==> config.mk <==
export PLATFORM = ihp-sg13g2
export DESIGN_NAME = mtr_drv
export DESIGN_NICKNAME = d
export VERILOG_FILES = /design/src/rtl/ebike_pkg.sv /design/src/rtl/nonoverlap.sv /design/src/rtl/mtr_drv.sv
export SDC_FILE = /design/constraint.sdc
export NUM_CORES = 1
export LEC_CHECK = 0
export ABC_AREA = 1
export BUFFER_PORTS_ARGS = -buffer_cell sg13g2_buf_4
export CORE_ASPECT_RATIO = 0.7
export CORE_MARGIN = 22
export CORE_UTILIZATION = 59
export CTS_BUF_LIST = sg13g2_buf_4
export CTS_CLUSTER_SIZE = 6
export DETAILED_ROUTE_END_ITERATION = 8
export PLACE_DENSITY = 0.87
export SETUP_SLACK_MARGIN = 0.1
export SKIP_LAST_GASP = 1
export SLEW_MARGIN = 20
export SYNTH_ARGS = -nofsm -noshare
export SYNTH_HDL_FRONTEND = slang
export SYNTH_SLANG_ARGS = --single-unit
==> constraint.sdc <==
create_clock -name clk -period 1.4 [get_ports clk]
set_input_delay 0 -clock clk [delete_from_list [all_inputs] [get_ports clk]]
set_output_delay 0 -clock clk [all_outputs]
set_load 0.01 [all_outputs]
==> src/rtl/ebike_pkg.sv <==
// ebike_pkg: shared definitions for the e-bike motor drive path.
//   sel_t       per-phase mode code from the commutation block
//   PWM_W       PWM counter / duty width
//   PWM_MAX     last count value of a PWM period
//   sel_decode  maps a mode code and the PWM level to a requested {hi, lo} gate pair
package ebike_pkg;

  localparam int PWM_W = 11;
  localparam logic [PWM_W-1:0] PWM_MAX = 11'h7FF;

  typedef enum logic [1:0] {
    HIGH_Z     = 2'b00,
    REV_CURR   = 2'b01,
    FRWRD_CURR = 2'b10,
    BRAKE      = 2'b11
  } sel_t;

  // Returns {hi, lo}. Brake only ever pulses the low side.
  function automatic logic [1:0] sel_decode(input sel_t sel, input logic pwm);
    logic [1:0] req;
    case (sel)
      HIGH_Z:     req = 2'b00;
      REV_CURR:   req = {~pwm, pwm};
      FRWRD_CURR: req = {pwm, ~pwm};
      BRAKE:      req = {1'b0, pwm};
      default:    req = 2'b00;
    endcase
    return req;
  endfunction

endpackage

==> src/rtl/nonoverlap.sv <==
// nonoverlap: dead-time interlock for one half-bridge leg.
//   clk, rst_n      clock, asynchronous active-low reset
//   hi_in, lo_in    requested gate pair
//   hi_out, lo_out  registered gate drives
//   DEAD            clocks both gates stay off after any request change (2..255)
// The request is registered first and then compared with its previous value,
// so a request change seen at edge t blanks the outputs from edge t+1 and the
// new pair appears at edge t+DEAD+1, giving exactly DEAD blanked clocks.
module nonoverlap #(
  parameter int DEAD = 32
) (
  input  logic clk,
  input  logic rst_n,
  input  logic hi_in,
  input  logic lo_in,
  output logic hi_out,
  output logic lo_out
);

  localparam logic [7:0] DEAD_LAST = 8'(DEAD - 1);

  logic [1:0] req_r;
  logic [1:0] prev_r;
  logic [7:0] dead_cnt_r;

  // Request pipeline, dead counter and gate output registers.
  always_ff @(posedge clk or negedge rst_n) begin
    if (!rst_n) begin
      req_r      <= 2'b00;
      prev_r     <= 2'b00;
      dead_cnt_r <= 8'd0;
      hi_out     <= 1'b0;
      lo_out     <= 1'b0;
    end else begin
      req_r  <= {hi_in, lo_in};
      prev_r <= req_r;
      if (req_r != prev_r) begin
        dead_cnt_r <= 8'd0;
        hi_out     <= 1'b0;
        lo_out     <= 1'b0;
      end else if (dead_cnt_r >= DEAD_LAST) begin
        // Counter saturates here; a (1,1) request is never passed through.
        if (req_r == 2'b11) begin
          hi_out <= 1'b0;
          lo_out <= 1'b0;
        end else begin
          hi_out <= req_r[1];
          lo_out <= req_r[0];
        end
      end else begin
        dead_cnt_r <= dead_cnt_r + 8'd1;
        hi_out     <= 1'b0;
        lo_out     <= 1'b0;
      end
    end
  end

endmodule

==> src/rtl/mtr_drv.sv <==
// mtr_drv: three-phase gate-drive stage.
//   clk, rst_n                       clock, asynchronous active-low reset
//   duty[10:0]                       PWM on-time out of a 2048-clock period
//   sel_grn, sel_yellow, sel_blue    per-phase mode codes (ebike_pkg::sel_t)
//   grn_hi/lo, ylw_hi/lo, blu_hi/lo  registered gate drives
//   pwm_synch                        one-cycle pulse while the counter is at 2047
//   DEAD                             non-overlap dead time in clocks
// Optional feature macro MTR_DRV_DUTY_LATCH_EN: duty is latched at the period
// boundary; otherwise duty is used combinationally and acts mid-period.
module mtr_drv
  import ebike_pkg::*;
#(
  parameter int DEAD = 32
) (
  input  logic             clk,
  input  logic             rst_n,
  input  logic [PWM_W-1:0] duty,
  input  logic [1:0]       sel_grn,
  input  logic [1:0]       sel_yellow,
  input  logic [1:0]       sel_blue,
  output logic             grn_hi,
  output logic             grn_lo,
  output logic             ylw_hi,
  output logic             ylw_lo,
  output logic             blu_hi,
  output logic             blu_lo,
  output logic             pwm_synch
);

  logic [PWM_W-1:0] cnt_r;
  logic             pwm_r;
  logic             synch_r;
  logic [PWM_W-1:0] duty_eff_s;
  logic [1:0]       req_grn_s;
  logic [1:0]       req_ylw_s;
  logic [1:0]       req_blu_s;

  // Free-running period counter, PWM comparator and sync pulse.
  // synch_r is set one count early so it is high while cnt_r holds PWM_MAX.
  always_ff @(posedge clk or negedge rst_n) begin
    if (!rst_n) begin
      cnt_r   <= 11'd0;
      pwm_r   <= 1'b0;
      synch_r <= 1'b0;
    end else begin
      cnt_r   <= cnt_r + 11'd1;
      pwm_r   <= (cnt_r < duty_eff_s);
      synch_r <= (cnt_r == (PWM_MAX - 11'd1));
    end
  end

`ifdef MTR_DRV_DUTY_LATCH_EN
  logic [PWM_W-1:0] duty_eff_r;

  // Duty latch, loaded only in the last cycle of a period.
  always_ff @(posedge clk or negedge rst_n) begin
    if (!rst_n) begin
      duty_eff_r <= 11'd0;
    end else if (cnt_r == PWM_MAX) begin
      duty_eff_r <= duty;
    end else begin
      duty_eff_r <= duty_eff_r;
    end
  end

  assign duty_eff_s = duty_eff_r;
`else
  assign duty_eff_s = duty;
`endif

  // Per-phase select decoders.
  always_comb begin
    req_grn_s = sel_decode(sel_t'(sel_grn), pwm_r);
    req_ylw_s = sel_decode(sel_t'(sel_yellow), pwm_r);
    req_blu_s = sel_decode(sel_t'(sel_blue), pwm_r);
  end

  nonoverlap #(.DEAD(DEAD)) u_no_grn (
    .clk(clk), .rst_n(rst_n),
    .hi_in(req_grn_s[1]), .lo_in(req_grn_s[0]),
    .hi_out(grn_hi), .lo_out(grn_lo)
  );

  nonoverlap #(.DEAD(DEAD)) u_no_ylw (
    .clk(clk), .rst_n(rst_n),
    .hi_in(req_ylw_s[1]), .lo_in(req_ylw_s[0]),
    .hi_out(ylw_hi), .lo_out(ylw_lo)
  );

  nonoverlap #(.DEAD(DEAD)) u_no_blu (
    .clk(clk), .rst_n(rst_n),
    .hi_in(req_blu_s[1]), .lo_in(req_blu_s[0]),
    .hi_out(blu_hi), .lo_out(blu_lo)
  );

  assign pwm_synch = synch_r;

endmodule
==> results of run 1 <==
layer usage:
| layer | vias to the layer above | share of wire [%] | routed length [microns] |
|---|---|---|---|
| Metal5 | - | 0 | 0 |
| Metal1 | 900 | - | - |
| Metal3 | 27 | 46 | 2630 |
| Metal4 | 0 | 1.8 | 103 |
| Metal2 | 675 | 52 | 2960 |
final timing paths:
path | start | endpoint
worst min-delay path | duty[7] | pwm_r
worst max register to register | pwm_r | u_no_grn.req_r[1]
worst min register to register | u_no_blu.req_r[1] | u_no_blu.prev_r[1]
max in group asynchronous | rst_n | u_no_ylw.dead_cnt_r[1]
worst max-delay path | sel_grn[1] | u_no_grn.req_r[1]
min in group asynchronous | rst_n | u_no_grn.prev_r[1]
worst max-delay path: stages:
cell	delay [ns]
dlygate4sd3_1	0.37
buf_4	0.08
nand3b_1	0.09
dlygate4sd3_1	0.39
o21ai_1	0.04
dlygate4sd3_1	0.37
registers in the layout, summed over array words and instances (netlist names), 2 cells and up:
name                 flops
u_no_ylw.req_r           2
u_no_ylw.prev_r          2
u_no_blu.req_r           2
u_no_ylw.dead_cnt_r      8
cnt_r                   11
u_no_blu.prev_r          2
u_no_grn.req_r           2
u_no_grn.dead_cnt_r      8
u_no_blu.dead_cnt_r      8
u_no_grn.prev_r          2
cells by family after synthesis:
group                     after synthesis  synth area share, %
and+or+nand+nor                       107                 21.7
buffers and inverters                  30                 3.87
DFF                                    55                 63.2
AOI/OAI and AO/OA                      25                 5.49
xor gates and xnor gates               17                 5.79
cell usage in the layout (no fill, tap or decap):
master         instances
nor3_1                12
nand3_1                3
nor2_1                25
nor2b_1               16
nor4_1                 2
dfrbpq_1              55
nor3_2                 1
nor2_2                 3
nand4_1                2
a21oi_1                7
nor2b_2                1
and2_1                 3
dlygate4sd3_1         11
nand3b_1               3
buf_4                 34
buf_1                 11
o21ai_1               14
inv_1                 29
nand2_2                5
xor2_1                 5
nand2b_1               6
nand2_1               25
xnor2_1               12
a22oi_1                4
inv_2                  1
power breakdown:
part / switching [mW] / internal (mW) / total, mW
sequential: 0.0165 / 2.14 / 2.16
combinational: 0.0682 / 0.0739 / 0.142
clock: 0.300 / 0.239 / 0.539
total: 0.385 / 2.45 / 2.84
repair_timing:
action | CTS | global route
endpoints found under the hold margin | 7 | 0
endpoints found under the setup margin | 0 | 1
gates resized for setup | 0 | 1
hold buffers | 11 | 0
area by class of cell:
type / instances / area [sq um] / area share (%)
Clock inverter: 1 / 5.44 / 0.108
Multi-Input combinational cell: 149 / 1400 / 28.0
Inverter: 29 / 160 / 3.18
Timing Repair Buffer: 47 / 622 / 12.4
Clock buffer: 9 / 131 / 2.60
Sequential cell: 55 / 2690 / 53.7
==> results.cfg, run 1 <==
[power_and_ir_drop]
power_leakage_nw = 152
power-per-cell-area_mw_per_mm2 = 566
ir_worst_vdd_mv = 3.49
p_total_mw = 2.84

[setup_path]
worstSetupPathType = in -> reg
cp-start-kind = primary input
endpoint_kind = flip-flop
reg2reg_depth = 5
crit_arrival_ns = 1.34
cp_max_fo = 2
required_ns = 1.52
reg2reg_slack_ns = 0.19

[layout]
finalNonFillerCells = 290
utilization_pct = 72.8
fillers = 286
nets = 310
synthToLayoutAreaGrowth_pct = 17.7
final_layout_size_suffix_gt1_share_pct = 15.5
final_area_sq_mm = 0.00502
n_antenna_cell = 0

[logic_synthesis]
synth_cells = 234
ys_warn_count = 1
mappedNetlistArea_sq_mm = 0.00426
ys_seq_area_share_pct = 63.2
synth_top_cell_area_share_pct = 63.2
netlist_top_cells_area = dfrbpq_1 63%, nand2_1 4.3%, nor2_1 4.3%
syn_area_per_cell_sq_um = 18.2
syn_nets = 253
synth_top_cells_by_count = 55 x dfrbpq_1, 29 x inv_1, 25 x nand2_1, 25 x nor2_1, 16 x nor2b_1
ys_types = 22
yosysMostFrequentCell = dfrbpq_1
dominantRegCellSynth = dfrbpq_1
synth_seq_cells = 55
yosys.area.top_type = dfrbpq_1

[sta]
fanout_violations = 0
worst_pin_slew_ns = 0.219
layout_setup_ws_ns = 0.180
clock.fmax_mhz = 820
setup-tns-final_ns = 0
fin_crit_sh_pct = 87.1
setup_viol = 0
finalMaxSlewViolations = 0
rsz0062_at_grt = no
min_period_ns = 1.22
relSlewSlack_pct = 91.3
hold_viol = 0
whs_ns = 0.0628
skew_ns = 0.00362

[place]
portBuffers = 25
place.gp.congestion = 0.516
place_area_sq_mm = 0.00470
dpl.hpwl_microns = 4380
dp.cells = 269
pre_cts_slack_ns = 0.280

[cts]
cts_buffer_depth = 2
root_buffer = buf_4
clk_latency_ns = 0.23
cts_buffers = 9
cts_setup_buffers = 0
cts.sinks = 55
h-tree-depth = 3
path_clk_slew_ns = 0.05
cts_tree = built

[floorplan]
coreArea_sq_mm = 0.00689
initial_core_util_pct = 61.9
num_tap_cells = 0
ios = 26
die_width_microns = 146
rows = 18
die_h_microns = 115
dieArea_sq_mm = 0.0168

[drt]
drc = 0
drt-initial-drc-count = 57
wl_per_cell_microns = 19.6
drt-pass1-iter-count = 4
route.vias.total = 1602
vias_per_cell = 5.52
antenna_left = 0
finalWirelength_microns = 5690

[worst_hold_path]
hold_class = in -> reg
hold_depth = 5

[global_routing]
grt_remaining_overflow = 0
antenna_found_initial = 0
use_metal4_pct = 0
busiest_layer = Metal2
grt_pass1_vias = 1689
use_metal2_pct = 12.6
grt_max_degree = 9
grtUsagemetal3_pct = 8.72
grt_usage_pct = 5.20
grt_first_pass_wirelength_microns = 9580

[run_status]
outcome = completed

[flow_run]
max-cap-violations = 0
No activity file was read; power rests on OpenSTA's default activity.
==> run 2: changes to the inputs <==
CORE_MARGIN = unset   (was 22)
CTS_BUF_LIST = sg13g2_buf_4 sg13g2_buf_8   (was sg13g2_buf_4)
==> run 2 against run 1 <==
Against the previous run: utilization decreased by 0.21 points; critical endpoint unchanged; via count shrank 0.50%; non-clock buffer count shrank 2; routed wire length down 1.6%; first-iteration DRC count rose by 32%; power grew 0.31%; fmax barely moved; register-to-register slack about the same; combinational power hardly changed; setup slack barely moved; clock power up 2%.
==> results.cfg, run 2 (synthesis results as in run 1) <==
[cts]
path_clk_slew_ns = 0.05
cts_buffer_depth = 2
h-tree-depth = 3
cts_setup_buffers = 0
clk_latency_ns = 0.23
cts_buffers = 9
root_buffer = buf_4
cts.sinks = 55
cts_tree = built

[drt]
finalWirelength_microns = 5600
drc = 0
antenna_left = 0
vias_per_cell = 5.53
drt-pass1-iter-count = 4
drt-initial-drc-count = 75
route.vias.total = 1594
wl_per_cell_microns = 19.4

[setup_path]
worstSetupPathType = reg -> reg
required_ns = 1.52
cp_max_fo = 5
crit_arrival_ns = 1.34
endpoint_kind = flip-flop
cp-start-kind = flip-flop

[global_routing]
grt_max_degree = 9
grt_pass1_vias = 1724
grt_usage_pct = 6.18
grt_remaining_overflow = 0
antenna_found_initial = 0
grt_first_pass_wirelength_microns = 9930

[layout]
synthToLayoutAreaGrowth_pct = 17.3
final_cell_mix = 55 x dfrbpq_1, 34 x buf_4, 29 x inv_1
largest_register = cnt_r
final_common_cell = dfrbpq_1
utilization_pct = 72.6
largest_reg_flops = 11
nets = 308
n_antenna_cell = 0
final_layout_size_suffix_gt1_share_pct = 15.6

[sta]
min_period_ns = 1.22
rsz0062_at_grt = no
hold_viol = 0
clock.fmax_mhz = 819
fanout_violations = 0
setup-tns-final_ns = 0
finalMaxSlewViolations = 0
setup_viol = 0
fin_crit_sh_pct = 87.2
relSlewSlack_pct = 91.1
skew_ns = 0.00451
layout_setup_ws_ns = 0.180
worst_pin_slew_ns = 0.224

[run_status]
outcome = completed

[floorplan]
die_width_microns = 137
initial_core_util_pct = 61.9
ios = 26
num_tap_cells = 0
rows = 18
dieArea_sq_mm = 0.0145
coreArea_sq_mm = 0.00689
die_h_microns = 106

[power_and_ir_drop]
ir_worst_vdd_mv = 6.50
power_leakage_nw = 151
p_total_mw = 2.85
power-per-cell-area_mw_per_mm2 = 569

[place]
place.gp.congestion = 0.481
pre_cts_slack_ns = 0.319
dpl.hpwl_microns = 4330
portBuffers = 25

[flow_run]
max-cap-violations = 0

[worst_hold_path]
hold_class = in -> reg
## run 2: repair_timing
item,in CTS,in global routing
hold buffers,11,0
gates resized for setup,0,1
endpoints found under the setup margin,0,1
hold endpoints to repair,7,0
## run 2: routing by layer
metal	up-vias	track usage, %	routed length, microns
Metal4	0	0.0984	65
Metal5	-	0	0
Metal3	17	10.1	2560
Metal1	898	-	-
Metal2	679	15.1	2970
## run 2: layout make-up
type	count	area (sq um)
fill	297	1890
timing repair buffer	45	608
clock buffer	9	131
sequential	55	2690
multi-input combinational	149	1400
inverter	29	160
clock inverter	1	5.44
## run 2: critical path: stages, from the launching register on
cell           delay [ns]
dfrbpq_1             0.18
inv_2                0.05
nand3b_1             0.08
dlygate4sd3_1        0.39
o21ai_1              0.04
dlygate4sd3_1        0.37
## run 2: report_power, final
part | internal, mW | total (mW) | switching [mW]
registers | 2.14 | 2.16 | 0.0166
logic | 0.0731 | 0.141 | 0.0681
clock network | 0.239 | 0.549 | 0.310
## run 2: path summary, 6_finish.rpt
path | end | cells after the start | startpoint | slack [ns]
max | u_no_grn.req_r[1] | 5 | pwm_r | 0.18
min | pwm_r | 5 | duty[10] | 0.06
max reg2reg | u_no_grn.req_r[1] | 5 | pwm_r | 0.18
min reg2reg | u_no_blu.prev_r[1] | 0 | u_no_blu.req_r[1] | 0.25
max in group asynchronous | u_no_ylw.dead_cnt_r[1] | 4 | rst_n | 0.56
min in group asynchronous | u_no_grn.req_r[0] | 2 | rst_n | 0.32
## run 2: metrics by stage
| step | cells | hold WS [ns] | cell area [sq um] |
|---|---|---|---|
| 5_1_grt | 288 | 0.0469 | 5000 |
| 2_1_floorplan | 234 | 0.0970 | 4260 |
| 3_3_place_gp | 267 | 0.180 | 4680 |
| 4_1_cts | 288 | 0.0293 | 5000 |
| 6_report | 288 | 0.0591 | 5000 |
| 3_5_place_dp | 267 | 0.179 | 4680 |
